--- src/rtl/button_pkg.sv ---
`default_nettype none
//------------------------------------------------------------------------------
// button_pkg: debounce FSM state encoding and default configuration. Rev 1.0
//------------------------------------------------------------------------------
package button_pkg;

  typedef enum logic [1:0] {
    RELEASED     = 2'd0,
    PRESS_PEND   = 2'd1,
    PRESSED      = 2'd2,
    RELEASE_PEND = 2'd3
  } btn_state_e;

  localparam int DEF_N_BTN           = 4;
  localparam int DEF_SYNC_STAGES     = 2;
  localparam int DEF_DEBOUNCE_CYCLES = 50000;
  localparam int DEF_ACTIVE_HIGH     = 1;
  localparam int DEF_REPEAT_DELAY    = 25000000;
  localparam int DEF_REPEAT_PERIOD   = 5000000;

  function automatic int max_int(input int a, input int b);
    return (a > b) ? a : b;
  endfunction

endpackage
`default_nettype wire

--- src/rtl/button_channel.sv ---
`default_nettype none
//------------------------------------------------------------------------------
// button_channel: one button's synchroniser, debounce FSM and auto-repeat
// (auto-repeat only when BTN_AUTOREPEAT_EN is defined). Rev 1.0
//------------------------------------------------------------------------------
module button_channel
  import button_pkg::*;
#(
  parameter int SYNC_STAGES     = DEF_SYNC_STAGES,
  parameter int DEBOUNCE_CYCLES = DEF_DEBOUNCE_CYCLES,
  parameter int ACTIVE_HIGH     = DEF_ACTIVE_HIGH,
  parameter int REPEAT_DELAY    = DEF_REPEAT_DELAY,
  parameter int REPEAT_PERIOD   = DEF_REPEAT_PERIOD
) (
  input  logic clk_in,
  input  logic rst_n,
  input  logic btn_raw,
  output logic level,
  output logic press_pulse,
  output logic release_pulse,
  output logic repeat_pulse
);

  localparam int                CNT_W   = $clog2(DEBOUNCE_CYCLES + 1);
  localparam logic [CNT_W-1:0]  CNT_MAX = CNT_W'(DEBOUNCE_CYCLES);

  if ((SYNC_STAGES < 2) || (DEBOUNCE_CYCLES < 1) ||
      (REPEAT_DELAY < 1) || (REPEAT_PERIOD < 1)) begin : g_bad_cfg
    $error("button_channel: illegal parameter set");
  end

  logic [SYNC_STAGES-1:0] sync_q, sync_d;
  btn_state_e             state_q, state_d;
  logic [CNT_W-1:0]       cnt_q, cnt_d, cnt_inc;
  logic                   level_q, level_d;
  logic                   press_q, press_d;
  logic                   release_q, release_d;
  logic                   sample;

  // Polarity is normalised before the first synchroniser stage.
  always_comb begin
    sync_d = {sync_q[SYNC_STAGES-2:0], (ACTIVE_HIGH != 0) ? btn_raw : ~btn_raw};
  end

  assign sample  = sync_q[SYNC_STAGES-1];
  assign cnt_inc = (cnt_q == CNT_MAX) ? cnt_q : cnt_q + 1'b1;

  always_comb begin
    state_d   = state_q;
    cnt_d     = cnt_q;
    level_d   = level_q;
    press_d   = 1'b0;
    release_d = 1'b0;
    case (state_q)
      RELEASED: begin
        if (sample) begin
          state_d = PRESS_PEND;
          cnt_d   = '0;
        end
      end
      PRESS_PEND: begin
        if (!sample) begin
          state_d = RELEASED;
          cnt_d   = '0;
        end else if (cnt_inc == CNT_MAX) begin
          state_d = PRESSED;
          cnt_d   = '0;
          level_d = 1'b1;
          press_d = 1'b1;
        end else begin
          cnt_d = cnt_inc;
        end
      end
      PRESSED: begin
        if (!sample) begin
          state_d = RELEASE_PEND;
          cnt_d   = '0;
        end
      end
      RELEASE_PEND: begin
        if (sample) begin
          state_d = PRESSED;
          cnt_d   = '0;
        end else if (cnt_inc == CNT_MAX) begin
          state_d   = RELEASED;
          cnt_d     = '0;
          level_d   = 1'b0;
          release_d = 1'b1;
        end else begin
          cnt_d = cnt_inc;
        end
      end
      default: begin
        state_d = RELEASED;
        cnt_d   = '0;
      end
    endcase
  end

  always_ff @(posedge clk_in or negedge rst_n) begin
    if (!rst_n) begin
      sync_q    <= '0;
      state_q   <= RELEASED;
      cnt_q     <= '0;
      level_q   <= 1'b0;
      press_q   <= 1'b0;
      release_q <= 1'b0;
    end else begin
      sync_q    <= sync_d;
      state_q   <= state_d;
      cnt_q     <= cnt_d;
      level_q   <= level_d;
      press_q   <= press_d;
      release_q <= release_d;
    end
  end

  assign level         = level_q;
  assign press_pulse   = press_q;
  assign release_pulse = release_q;

`ifdef BTN_AUTOREPEAT_EN
  localparam int               RPT_MAX   = max_int(REPEAT_DELAY, REPEAT_PERIOD);
  localparam int               RPT_W     = (RPT_MAX > 1) ? $clog2(RPT_MAX) : 1;
  localparam logic [RPT_W-1:0] RPT_FIRST = RPT_W'(REPEAT_DELAY - 1);
  localparam logic [RPT_W-1:0] RPT_NEXT  = RPT_W'(REPEAT_PERIOD - 1);

  logic [RPT_W-1:0] rpt_q, rpt_d;
  logic             repeat_q, repeat_d;

  // Down-counter: holds the number of edges left before the next repeat pulse.
  always_comb begin
    rpt_d    = '0;
    repeat_d = 1'b0;
    if ((state_d == PRESSED) && (state_q != PRESSED)) begin
      rpt_d = RPT_FIRST;
    end else if ((state_d == PRESSED) && (state_q == PRESSED)) begin
      if (rpt_q == '0) begin
        repeat_d = 1'b1;
        rpt_d    = RPT_NEXT;
      end else begin
        rpt_d = rpt_q - 1'b1;
      end
    end
  end

  always_ff @(posedge clk_in or negedge rst_n) begin
    if (!rst_n) begin
      rpt_q    <= '0;
      repeat_q <= 1'b0;
    end else begin
      rpt_q    <= rpt_d;
      repeat_q <= repeat_d;
    end
  end

  assign repeat_pulse = repeat_q;
`else
  assign repeat_pulse = 1'b0;
`endif

endmodule
`default_nettype wire

--- src/rtl/button_conditioner.sv ---
`default_nettype none
//------------------------------------------------------------------------------
// button_conditioner: N_BTN debounced buttons with press/release/repeat pulses;
// auto-repeat built only when BTN_AUTOREPEAT_EN is defined. Rev 1.0
//------------------------------------------------------------------------------
module button_conditioner
  import button_pkg::*;
#(
  parameter int N_BTN           = DEF_N_BTN,
  parameter int SYNC_STAGES     = DEF_SYNC_STAGES,
  parameter int DEBOUNCE_CYCLES = DEF_DEBOUNCE_CYCLES,
  parameter int ACTIVE_HIGH     = DEF_ACTIVE_HIGH,
  parameter int REPEAT_DELAY    = DEF_REPEAT_DELAY,
  parameter int REPEAT_PERIOD   = DEF_REPEAT_PERIOD
) (
  input  logic             clk_in,
  input  logic             rst_n,
  input  logic [N_BTN-1:0] buttons_in,
  output logic [N_BTN-1:0] btn_level,
  output logic [N_BTN-1:0] btn_press,
  output logic [N_BTN-1:0] btn_release,
  output logic [N_BTN-1:0] btn_repeat,
  output logic             any_press
);

  for (genvar i = 0; i < N_BTN; i++) begin : g_chan
    button_channel #(
      .SYNC_STAGES    (SYNC_STAGES),
      .DEBOUNCE_CYCLES(DEBOUNCE_CYCLES),
      .ACTIVE_HIGH    (ACTIVE_HIGH),
      .REPEAT_DELAY   (REPEAT_DELAY),
      .REPEAT_PERIOD  (REPEAT_PERIOD)
    ) u_chan (
      .clk_in       (clk_in),
      .rst_n        (rst_n),
      .btn_raw      (buttons_in[i]),
      .level        (btn_level[i]),
      .press_pulse  (btn_press[i]),
      .release_pulse(btn_release[i]),
      .repeat_pulse (btn_repeat[i])
    );
  end

  // OR of registered pulses only, so nothing combinational reaches buttons_in.
  assign any_press = |btn_press;

endmodule
`default_nettype wire

--- config.mk ---
export PLATFORM = ihp-sg13g2
export DESIGN_NAME = button_conditioner
export DESIGN_NICKNAME = d
export VERILOG_FILES = /design/src/rtl/button_pkg.sv /design/src/rtl/button_channel.sv /design/src/rtl/button_conditioner.sv
export SDC_FILE = /design/constraint.sdc
export NUM_CORES = 1
export LEC_CHECK = 0
export BUFFER_PORTS_ARGS = -buffer_cell sg13g2_buf_2
export CORE_ASPECT_RATIO = 2
export CORE_UTILIZATION = 50
export DETAILED_ROUTE_END_ITERATION = 8
export GPL_ROUTABILITY_DRIVEN = 0
export GPL_TIMING_DRIVEN = 0
export PLACE_DENSITY = 0.77
export SYNTH_ARGS = -nofsm -noshare
export SYNTH_HDL_FRONTEND = slang
export SYNTH_HIERARCHICAL = 1
export SYNTH_SLANG_ARGS = --single-unit
--- constraint.sdc ---
create_clock -name clk_in -period 3.2 [get_ports clk_in]
set_input_delay 0.16 -clock clk_in [delete_from_list [all_inputs] [get_ports clk_in]]
set_output_delay 0.16 -clock clk_in [all_outputs]
set_load 0.02 [all_outputs]
==> summary.txt, run 1 <==
Worst hold path type -> register to register
Hold Worst Slack -> 0.193 ns
Highest Clock Rate -> 569 MHz
Placed inst area -> 9510 um^2
First-pass DRT Iterations -> 4
Leak pwr -> 536 nW
Final Hold Viols -> 0
Synthesized cell area -> 9100 um^2
Fin nets -> 664
Post-synth net total -> 589
Crit-path max FO -> 7
Die X -> 130 um
Net Sw Frac -> 14.7%
Mapped Cells -> 583
Hold Path End -> g_chan[1].u_chan/sync_q[1]$_DFF_PN0_
Via Count -> 4516
HPWL after DPL -> 12300 um
Sequential share of power -> 57.5%
Period utilisation layout -> 54.9%
Post-Route Setup TNS -> 0 ns
Global route overflow -> 0
Syn_area_per_cell -> 15.6 um^2
Cell Rows -> 50
First-pass GRT wire length -> 25800 um
Startpoint types -> register
Post-route ant nets -> 0
Final core occ -> 57.6%
Clk_skew -> 0.00647 ns
Clock sink count -> 92
Netlist cell types -> 34
RSZ-0062 raised after global routing -> false
Hold depth -> 0
Die boundary height -> 226 um
Post-synthesis sequential area ratio -> 49.6%
Hold_sp -> g_chan[1].u_chan/sync_q[0]$_DFF_PN0_
FF-to-FF End -> g_chan[1].u_chan/cnt_q[8]$_DFFE_PN0P_
Setup CP Type -> register to register
Required time of the critical path -> 3.37 ns
Worst-skew pair later-pin latency -> 0.29 ns
N_diodes -> 0
R2R depth -> 6
Worst slew pin tran -> 0.484 ns
# fillers -> 953
R2R setup slack -> 1.44 ns
Status -> finished with violations
TritonCTS clock tree -> done
Pwr Density -> 266 nW/um^2
Final Max Slew Viols -> 0
Main synth FF type -> dfrbpq_1
Max-fanout violation count -> 1
Synth-to-Final Area Change -> 13.7%
Reg-to-reg critical path startpoint -> g_chan[1].u_chan/cnt_q[0]$_DFFE_PN0P_
# H-tree levels -> 4
Initial antenna violation count -> 0
Total GRT Usage -> 7.61%
Initial Utilization -> 50.6%
CTS Root Cell -> buf_8
IO Count -> 23
Die area -> 29400 um^2
Vias per cell -> 6.84
Peak VDD IR -> 3.08 mV
Max Cap Viol -> 0
IO Port Bufs -> 18
Register bit count reported by yosys -> 92
Post-CTS setup buffer count -> 0
CP arrival -> 1.93 ns
Largest net degree at the start of global routing -> 17
Share of layout cells above drive strength 1 -> 8.03%
Iter 0 DRT Violations -> 381
# Taps -> 0
WL Metal4 -> 1360 um
Failing checks -> max-fanout violations
Sw power -> 404 uW
Crit end category -> register
Routed Wire Length -> 15900 um
WL Metal3 -> 5560 um
Setup Viol. Count Final -> 0
Clk buf depth -> 2
DRC Markers -> 0
Most frequent cells in the layout -> 92 x o21ai_1, 92 x dfrbpq_1, 73 x nand2_1
Min cycle time layout -> 1.76 ns
Slew margin rel. -> 80.7%
Worst-path clk slew -> 0.03 ns
Design area -> 10300 um^2
Average routed wire per standard cell -> 24.1 um
Clock buffer count from CTS -> 17
Internal Power -> 2.34 mW
Core box area -> 18000 um^2
Combinational share of power -> 2.9%
DRT Metal2 WL -> 9010 um
Clock power frac -> 39.7%
Synthesis Warnings -> 7
Vias in the first global route -> 4073
-- through the flow --
step	instances	power, mW	worst slack (ns)
6_report	660	2.75	1.44
5_1_grt	660	2.81	1.30
3_3_place_gp	601	1.66	1.53
2_1_floorplan	583	1.63	1.85
4_1_cts	660	2.76	1.49
3_5_place_dp	635	1.67	1.52
-- logic make-up (layout without fill, tap and decap cells) --
| kind of cell | after synthesis | count (layout) | share of synthesized area [%] |
|---|---|---|---|
| buffers and inverters | 57 | 134 | 4.69 |
| AOI/OAI and AO/OA | 141 | 141 | 14.7 |
| muxes | 4 | 4 | 0.798 |
| DFF | 92 | 92 | 49.6 |
| and+or+nand+nor | 263 | 263 | 26.5 |
| xor gates and xnor gates | 22 | 22 | 3.51 |
| other | 4 | 4 | 0.319 |
-- timing repair --
item / 4_1_cts / 5_1_grt
resized for setup: 0 / 0
hold buffers: 4 / 0
endpoints found under the hold margin: 4 / 0
setup endpoints to repair: 0 / 0
-- power by group through the flow --
stage | Sequential, mW | Clock, mW | Combinational [mW]
floorplan | 1.59 | 0 | 0.0374
global placement | 1.59 | 0 | 0.0636
detailed placement | 1.59 | 0 | 0.0754
CTS | 1.58 | 1.11 | 0.0788
global route | 1.58 | 1.15 | 0.0877
finish | 1.58 | 1.09 | 0.0785
-- area by class of cell --
class | count | area (um^2) | share of cell area, %
multi-input combinational | 430 | 4130 | 40.0
timing repair buffer | 56 | 475 | 4.60
clock inverter | 4 | 21.8 | 0.211
inverter | 33 | 180 | 1.74
sequential | 92 | 4510 | 43.6
clock buffer | 17 | 749 | 7.25
tie | 4 | 29.0 | 0.281
buffer | 24 | 247 | 2.39
-- layer usage --
layer   vias to the layer above  global-route usage, %  share of wire [%]
Metal1                     2285                      -                  -
Metal2                     2013                   23.6                 57
Metal3                      218                   8.72                 35
Metal4                        0                  0.192                8.6
Metal5                        -                      0                  0
-- synth_stat cells, types with 8 or more instances --
| cell | count | area share (%) |
|---|---|---|
| a21oi_1 | 32 | 3.2 |
| and2_1 | 13 | 1.3 |
| buf_1 | 17 | 1.4 |
| dfrbpq_1 | 92 | 50 |
| inv_1 | 33 | 2.0 |
| nand2_1 | 73 | 5.8 |
| nand2b_1 | 8 | 0.80 |
| nand3_1 | 38 | 3.8 |
| nand4_1 | 22 | 2.6 |
| nor2_1 | 40 | 3.2 |
| nor3_1 | 14 | 1.4 |
| nor4_1 | 16 | 1.9 |
| o21ai_1 | 92 | 9.2 |
| xnor2_1 | 9 | 1.4 |
| xor2_1 | 13 | 2.1 |
-- flip-flops by register name (all words and copies together), names as in the netlist --
name / count
g_chan.u_chan/cnt_q: 64
g_chan.u_chan/level: 4
g_chan.u_chan/release_pulse: 4
g_chan.u_chan/state_q: 8
g_chan.u_chan/sync_q: 8
g_chan.u_chan/press_pulse: 4
-- worst max-delay path, cell delays in order (launching register included) --
cell	delay, ns
dfrbpq_1	0.24
nand4_1	0.33
nor4_1	0.50
nor2_1	0.09
or3_1	0.21
nor4_1	0.17
o21ai_1	0.09
-- worst max path at each step --
stage / start / end / slack, ns
6_report: g_chan[1].u_chan/cnt_q[0]$_DFFE_PN0P_ / g_chan[1].u_chan/cnt_q[8]$_DFFE_PN0P_ / 1.44
3_3_place_gp: g_chan[1].u_chan/cnt_q[0]$_DFFE_PN0P_ / g_chan[1].u_chan/cnt_q[8]$_DFFE_PN0P_ / 1.53
5_1_grt: g_chan[1].u_chan/cnt_q[0]$_DFFE_PN0P_ / g_chan[1].u_chan/cnt_q[8]$_DFFE_PN0P_ / 1.30
3_5_place_dp: g_chan[1].u_chan/cnt_q[0]$_DFFE_PN0P_ / g_chan[1].u_chan/cnt_q[8]$_DFFE_PN0P_ / 1.52
2_1_floorplan: g_chan[1].u_chan/cnt_q[2]$_DFFE_PN0P_ / g_chan[1].u_chan/state_q[1]$_DFFE_PN0P_ / 1.85
4_1_cts: g_chan[1].u_chan/cnt_q[0]$_DFFE_PN0P_ / g_chan[1].u_chan/level$_DFFE_PN0P_ / 1.49
No activity file was read; power rests on OpenSTA's default activity.
==> inputs of run 2 (changes only) <==
--- a/config.mk
+++ b/config.mk
@@ -5,13 +5,14 @@
 export SDC_FILE = /design/constraint.sdc
 export NUM_CORES = 1
 export LEC_CHECK = 0
+export ABC_AREA = 1
 export BUFFER_PORTS_ARGS = -buffer_cell sg13g2_buf_2
 export CORE_ASPECT_RATIO = 2
 export CORE_UTILIZATION = 50
 export DETAILED_ROUTE_END_ITERATION = 8
 export GPL_ROUTABILITY_DRIVEN = 0
 export GPL_TIMING_DRIVEN = 0
-export PLACE_DENSITY = 0.77
+export PLACE_DENSITY = 0.8
 export SYNTH_ARGS = -nofsm -noshare
 export SYNTH_HDL_FRONTEND = slang
 export SYNTH_HIERARCHICAL = 1
==> constraint.sdc (replaced) <==
create_clock -name clk_in -period 1.6 [get_ports clk_in]
set_input_delay 0.08 -clock clk_in [delete_from_list [all_inputs] [get_ports clk_in]]
set_output_delay 0.08 -clock clk_in [all_outputs]
set_load 0.02 [all_outputs]
==> run 2 against run 1 <==
Net effect:
- the flow finishes with violations (max-fanout violations, negative setup slack)
- sequential share of layout area fell by 2.4 points
- via count up 6.1%
- non-clock buffer count rose by 60
==> summary.txt, run 2 <==
Max Cap Viol -> 0 (unchanged)
Final Max Slew Viols -> 0 (unchanged)
HPWL after DPL -> 12200 um (was 12300 um)
Crit end category -> register (unchanged)
Pwr Density -> 511 nW/um^2 (was 266 nW/um^2)
Cell Rows -> 49 (was 50)
Max reg flops -> 64 (unchanged)
Mux cell area share after synthesis -> 0% (was 0.798%)
Via Count -> 4792 (was 4516)
Initial Utilization -> 51.6% (was 50.6%)
Startpoint types -> register (unchanged)
Syn_area_per_cell -> 15.0 um^2 (was 15.6 um^2)
Share of layout cells above drive strength 1 -> 15.3% (was 8.03%)
Synth top cells by count -> 126 x nand2_1, 92 x dfrbpq_1, 79 x inv_1 (was 92 x dfrbpq_1, 92 x o21ai_1, 73 x nand2_1)
Initial antenna violation count -> 0 (unchanged)
# fillers -> 871 (was 953)
Reg with most FFs -> g_chan.u_chan/cnt_q (unchanged)
Synth area leaders -> dfrbpq_1 50%, nand2_1 10%, nand3_1 5.5% (was dfrbpq_1 50%, o21ai_1 9.2%, nand2_1 5.8%)
Synthesis Warnings -> 7 (unchanged)
Netlist cell types -> 26 (was 34)
Clk buf depth -> 2 (unchanged)
WL Metal4 -> 2110 um (was 1360 um)
RSZ-0062 raised after global routing -> true (was false)
Die boundary height -> 225 um (was 226 um)
Clock sink count -> 92 (unchanged)
Peak VDD IR -> 7.90 mV (was 3.08 mV)
# Taps -> 0 (unchanged)
Post-route ant nets -> 0 (unchanged)
Status -> finished with violations (unchanged)
Total GRT Usage -> 8.50% (was 7.61%)
Post-synthesis sequential area ratio -> 50.2% (was 49.6%)
Setup Viol. Count Final -> 31 (was 0)
Leak pwr -> 468 nW (was 536 nW)
Iter 0 DRT Violations -> 376 (was 381)
WL Metal3 -> 5760 um (was 5560 um)
Die X -> 130 um (about the same)
Average routed wire per standard cell -> 23.2 um (was 24.1 um)
Worst hold path type -> register to register (unchanged)
Vias per cell -> 6.28 (was 6.84)
Slew margin rel. -> 89.6% (was 80.7%)
Clock buffer count from CTS -> 17 (unchanged)
Most common cell after layout, fill and taps aside -> nand2_1
Largest family of logic cells by synthesized area -> simple AND/OR/NAND/NOR gates (unchanged)
Worst-skew pair later-pin latency -> 0.30 ns (was 0.29 ns)
Post-synth net total -> 607 (was 589)
Final Hold Viols -> 0 (unchanged)
TritonCTS clock tree -> done (unchanged)
Failing checks -> max-fanout violations, negative setup slack (was max-fanout violations)
Top-area cell type share of the netlist area -> 50.2% (was 49.6%)
Setup CP Type -> register to register (unchanged)
Core box area -> 17400 um^2 (was 18000 um^2)
Synth-to-Final Area Change -> 22.5% (was 13.7%)
DRC Markers -> 0 (unchanged)
Final core occ -> 63.2% (was 57.6%)
Min cycle time layout -> 1.70 ns (was 1.76 ns)
Highest Clock Rate -> 588 MHz (was 569 MHz)
Cell taking the most area after synthesis -> dfrbpq_1 (unchanged)
Global route overflow -> 0 (unchanged)
N_diodes -> 0 (unchanged)
Fin nets -> 756 (was 664)
First-pass GRT wire length -> 28300 um (was 25800 um)
Synthesized cell area -> 8990 um^2 (was 9100 um^2)
Compound-cell area share of the yosys netlist -> 5.45% (was 14.7%)
Required time of the critical path -> 1.78 ns (was 3.37 ns)
CP arrival -> 1.88 ns (was 1.93 ns)
Largest net degree at the start of global routing -> 17 (unchanged)
Dpl ws -> -0.467 ns (was 1.52 ns)
CTS Root Cell -> buf_8 (unchanged)
First-pass DRT Iterations -> 5 (was 4)
IO Count -> 23 (unchanged)
Main synth FF type -> dfrbpq_1 (unchanged)
IO Port Bufs -> 18 (unchanged)
Clk_skew -> 0.00691 ns (was 0.00647 ns)
Register bit count reported by yosys -> 92 (unchanged)
Period utilisation layout -> 106% (was 54.9%)
Worst-path clk slew -> 0.03 ns (about the same)
Simple-Gate Fraction of Synth Area -> 32.1% (was 26.5%)
Most frequent cell after synthesis -> nand2_1
Worst slew pin tran -> 0.260 ns (was 0.484 ns)
Most frequent cells in the layout -> 123 x nand2_1, 121 x buf_1, 81 x inv_1 (was 92 x o21ai_1, 92 x dfrbpq_1, 73 x nand2_1)
Max-fanout violation count -> 1 (unchanged)
Die area -> 29200 um^2 (was 29400 um^2)
# H-tree levels -> 4 (unchanged)
Crit-path max FO -> 5 (was 7)
Setup ws final -> -0.100 ns (was 1.44 ns)
Mapped Cells -> 601 (was 583)
Biggest regs -> g_chan.u_chan/cnt_q: 64 flops, g_chan.u_chan/state_q: 8 flops, g_chan.u_chan/sync_q: 8 flops (unchanged)
Post-synthesis xor/xnor area fraction -> 5.33% (was 3.51%)
Vias in the first global route -> 4445 (was 4073)
Routed Wire Length -> 17700 um (was 15900 um)
DRT Metal2 WL -> 9800 um (was 9010 um)
-- run 2: path summary, 6_finish.rpt --
check | startpoint | endpoint | depth (start not counted) | slack [ns]
max in group asynchronous | rst_n | g_chan[0].u_chan/cnt_q[0]$_DFFE_PN0P_ | 5 | 0.78
setup / recovery | g_chan[3].u_chan/cnt_q[0]$_DFFE_PN0P_ | g_chan[3].u_chan/state_q[0]$_DFFE_PN0P_ | 11 | -0.10
hold reg to reg | g_chan[1].u_chan/sync_q[0]$_DFF_PN0_ | g_chan[1].u_chan/sync_q[1]$_DFF_PN0_ | 0 | 0.19
min in group asynchronous | rst_n | g_chan[0].u_chan/state_q[1]$_DFFE_PN0P_ | 3 | 0.26
hold / removal | g_chan[1].u_chan/sync_q[0]$_DFF_PN0_ | g_chan[1].u_chan/sync_q[1]$_DFF_PN0_ | 0 | 0.19
setup reg to reg | g_chan[3].u_chan/cnt_q[0]$_DFFE_PN0P_ | g_chan[3].u_chan/state_q[0]$_DFFE_PN0P_ | 11 | -0.10
-- run 2: metrics by stage --
stage	hold WS, ns	TNS, ns	cell area [um^2]	total power [mW]	std cells
4_1_cts	0.195	-1.76	10800	5.65	741
6_report	0.194	-1.53	11000	5.63	763
5_1_grt	0.198	-6.92	11000	5.76	763
3_5_place_dp	0.171	-16.66	9340	3.33	643
2_1_floorplan	0.112	-0.327	9000	3.26	601
3_3_place_gp	0.172	-11.10	9160	3.31	619
-- run 2: where the power goes --
| part | internal (mW) | total (mW) | switching (mW) |
|---|---|---|---|
| sequential | 3.14 | 3.16 | 0.0160 |
| clock | 1.58 | 2.30 | 0.724 |
| combinational | 0.0518 | 0.166 | 0.114 |
| total | 4.77 | 5.63 | 0.854 |
-- run 2: final cells by class --
class	count	area [um^2]	area share, %
Sequential cell	92	4530	41.2
Multi-Input combinational cell	408	3940	35.8
Timing Repair Buffer	130	1050	9.53
Clock buffer	28	829	7.54
Inverter	87	521	4.73
Buffer	10	76.2	0.693
Tie cell	4	29.0	0.264
Clock inverter	4	21.8	0.198
-- run 2: cells by family after synthesis --
kind of cell / after synthesis
AO/OA/AOI/OAI: 54
flip-flops: 92
XOR/XNOR: 33
buffers and inverters: 97
other: 4
AND/OR/NAND/NOR: 321
-- run 2: metal layers --
metal | track usage, % | share of wire [%]
Metal4 | 1.13 | 12
Metal2 | 25.3 | 55
Metal5 | 0 | 0
Metal3 | 9.83 | 33
-- run 2: worst max-delay path, cell delays in order (launching register included) --
cell and delay [ns]:
dfrbpq_2 0.20, nand2_2 0.07, nor3_2 0.12, nand4_1 0.18
nor3_2 0.17, nand3_1 0.13, xnor2_1 0.17, nor2_2 0.08
nand2_2 0.06, nor2_2 0.13, nand3_1 0.17, nor2b_1 0.11
-- run 2: timing repair --
action | 4_1_cts | 5_1_grt
pin swaps | 37 | 48
setup endpoints to repair | 52 | 48
hold buffers | 4 | 0
cloned | 0 | 0
setup buffers | 62 | 33
gates resized for setup | 14 | 9
hold endpoints to repair | 4 | 0
==> inputs of run 3 (changes only) <==
==> constraint.sdc (replaced) <==
create_clock -name clk_in -period 1.6 [get_ports clk_in]
set_input_delay 0.48 -clock clk_in [delete_from_list [all_inputs] [get_ports clk_in]]
set_output_delay 0.48 -clock clk_in [all_outputs]
set_load 0.02 [all_outputs]
==> run 3 against run 2 <==
Net effect:
- the flow still finishes with violations (max-fanout violations, negative setup slack)
- hold slack barely moved
- non-clock buffer count down 4
- power fell by 0.13%
- sequential cell count unchanged
- die area unchanged
- utilization decreased by 0.37 points
- clock skew barely moved
- sequential power is essentially flat
==> summary.txt, run 3 (synthesized netlist as in run 2, its figures left out) <==
Status -> finished with violations (unchanged)
Failing checks -> max-fanout violations, negative setup slack (unchanged)
Max reg flops -> 64 (unchanged)
Slew margin rel. -> 89.8% (was 89.6%)
Setup CP Type -> register to register (unchanged)
IO Count -> 23 (unchanged)
Max-fanout violation count -> 1 (unchanged)
DRT Metal2 WL -> 9770 um (was 9800 um)
Via Count -> 4787 (was 4792)
Period utilisation layout -> 106% (about the same)
Worst-skew pair later-pin latency -> 0.30 ns (about the same)
Top Metal Used -> Metal4 (unchanged)
Clock buffer count from CTS -> 17 (unchanged)
IO Port Bufs -> 18 (unchanged)
Worst path max stage delay -> 0.20 ns (about the same)
Iter 0 DRT Violations -> 355 (was 376)
Die boundary height -> 225 um (unchanged)
Final Hold Viols -> 0 (unchanged)
Die area -> 29200 um^2 (unchanged)
Fin cells -> 759 (was 763)
First-pass GRT wire length -> 28300 um (about the same)
Die X -> 130 um (unchanged)
Post-route ant nets -> 0 (unchanged)
Largest net degree at the start of global routing -> 17 (unchanged)
Biggest regs -> g_chan.u_chan/cnt_q: 64 flops, g_chan.u_chan/state_q: 8 flops, g_chan.u_chan/sync_q: 8 flops (unchanged)
HPWL after DPL -> 12200 um (unchanged)
Design area -> 10900 um^2 (was 11000 um^2)
Clk_skew -> 0.00679 ns (was 0.00691 ns)
CP Buf/Inv Count -> 0 (unchanged)
Global route overflow -> 0 (unchanged)
Leak pwr -> 471 nW (was 468 nW)
Most frequent cells in the layout -> 123 x nand2_1, 121 x buf_1, 81 x inv_1 (unchanged)
Startpoint types -> register (unchanged)
Min cycle time layout -> 1.70 ns (about the same)
Cell Rows -> 49 (unchanged)
DRC Markers -> 0 (unchanged)
# fillers -> 873 (was 871)
Routed Wire Length -> 17700 um (about the same)
Core box area -> 17400 um^2 (unchanged)
Average routed wire per standard cell -> 23.3 um (was 23.2 um)
WL Metal4 -> 2130 um (was 2110 um)
Top Family by Delay on Critical Path -> simple AND/OR/NAND/NOR gates (unchanged)
Final Max Slew Viols -> 0 (unchanged)
Clk buf depth -> 2 (unchanged)
Setup Viol. Count Final -> 30 (was 31)
Fin nets -> 752 (was 756)
First-pass DRT Iterations -> 5 (unchanged)
Critical-path cell list -> nand2_2 > nor3_2 > nand4_1 > nor3_2 > nand3_1 > xnor2_1 > nor2_2 > nand2_2 > nor2_2 > nand3_1 > nor2b_1 (unchanged)
N_diodes -> 0 (unchanged)
Peak VDD IR -> 7.90 mV (about the same)
Vias in the first global route -> 4427 (was 4445)
Crit-path max FO -> 5 (unchanged)
Max Cap Viol -> 0 (unchanged)
Worst-path clk slew -> 0.03 ns (about the same)
WL Metal3 -> 5770 um (was 5760 um)
Worst hold path type -> register to register (unchanged)
RSZ-0062 raised after global routing -> true (unchanged)
Highest Clock Rate -> 588 MHz (about the same)
Pwr Density -> 514 nW/um^2 (was 511 nW/um^2)
Setup ws final -> -0.101 ns (was -0.100 ns)
Reg with most FFs -> g_chan.u_chan/cnt_q (unchanged)
Initial Utilization -> 51.6% (unchanged)
Required time of the critical path -> 1.78 ns (about the same)
CP arrival -> 1.88 ns (about the same)
Worst path slowest cell -> dfrbpq_2 (unchanged)
Clock sink count -> 92 (unchanged)
Share of layout cells above drive strength 1 -> 15.4% (was 15.3%)
Tot Pwr -> 5.62 mW (was 5.63 mW)
Hold Worst Slack -> 0.194 ns (about the same)
Total GRT Usage -> 8.49% (was 8.50%)
TritonCTS clock tree -> done (unchanged)
Crit end category -> register (unchanged)
Vias per cell -> 6.31 (was 6.28)
Worst slew pin tran -> 0.256 ns (was 0.260 ns)
CTS Root Cell -> buf_8 (unchanged)
# H-tree levels -> 4 (unchanged)
Placed inst area -> 9340 um^2 (unchanged)
Most common cell after layout, fill and taps aside -> nand2_1 (unchanged)
Synth-to-Final Area Change -> 21.7% (was 22.5%)
# Taps -> 0 (unchanged)
Initial antenna violation count -> 0 (unchanged)
Placed cells -> 643 (unchanged)
-- run 3: worst paths after layout --
check                                                            from                                      end  slack [ns]  depth (start not counted)
worst min register to register   g_chan[1].u_chan/sync_q[0]$_DFF_PN0_     g_chan[1].u_chan/sync_q[1]$_DFF_PN0_        0.19                          0
worst max register to register  g_chan[3].u_chan/cnt_q[0]$_DFFE_PN0P_  g_chan[3].u_chan/state_q[0]$_DFFE_PN0P_       -0.10                         11
min in group asynchronous                                       rst_n  g_chan[0].u_chan/state_q[1]$_DFFE_PN0P_        0.67                          3
max in group asynchronous                                       rst_n    g_chan[0].u_chan/cnt_q[0]$_DFFE_PN0P_        0.37                          5
worst min-delay path             g_chan[1].u_chan/sync_q[0]$_DFF_PN0_     g_chan[1].u_chan/sync_q[1]$_DFF_PN0_        0.19                          0
worst max-delay path            g_chan[3].u_chan/cnt_q[0]$_DFFE_PN0P_  g_chan[3].u_chan/state_q[0]$_DFFE_PN0P_       -0.10                         11
-- run 3: timing repair --
item	4_1_cts	5_1_grt
setup buffers	62	33
endpoints found under the setup margin	52	48
gates resized for setup	14	9
hold buffers	0	0
pin swaps	37	48
-- run 3: metal layers --
| layer | global-route usage, % | up-vias |
|---|---|---|
| Metal5 | 0 | - |
| Metal4 | 1.13 | 0 |
| Metal3 | 9.81 | 290 |
| Metal2 | 25.2 | 2155 |
| Metal1 | - | 2342 |
-- run 3: where the power goes --
part	total, mW	switching (mW)	internal [mW]
combinational	0.159	0.112	0.0466
sequential	3.16	0.0160	3.14
clock	2.30	0.723	1.58
-- run 3: worst register-to-register path: stages, from the launching register on --
cell	delay, ns
dfrbpq_2	0.20
nand2_2	0.07
nor3_2	0.12
nand4_1	0.18
nor3_2	0.17
nand3_1	0.13
xnor2_1	0.17
nor2_2	0.08
nand2_2	0.06
nor2_2	0.13
nand3_1	0.17
nor2b_1	0.11
-- run 3: area by class of cell --
class	instances	area, um^2	area share [%]
Clock buffer	28	829	7.58
Inverter	87	521	4.76
Tie cell	4	29.0	0.265
Buffer	10	76.2	0.697
Sequential cell	92	4530	41.4
Timing Repair Buffer	126	983	8.99
Multi-Input combinational cell	408	3940	36.1
Clock inverter	4	21.8	0.199
-- run 3: metrics by stage --
step | setup TNS [ns] | utilization, % | setup slack [ns]
final | -1.44 | 62.8 | -0.101
after global routing | -6.92 | 62.8 | -0.229
after CTS | -1.76 | 61.6 | -0.119
after detailed placement | -16.66 | 53.6 | -0.467
after global placement | -34.92 | 52.6 | -0.349
after floorplan | -0.327 | - | -0.0216
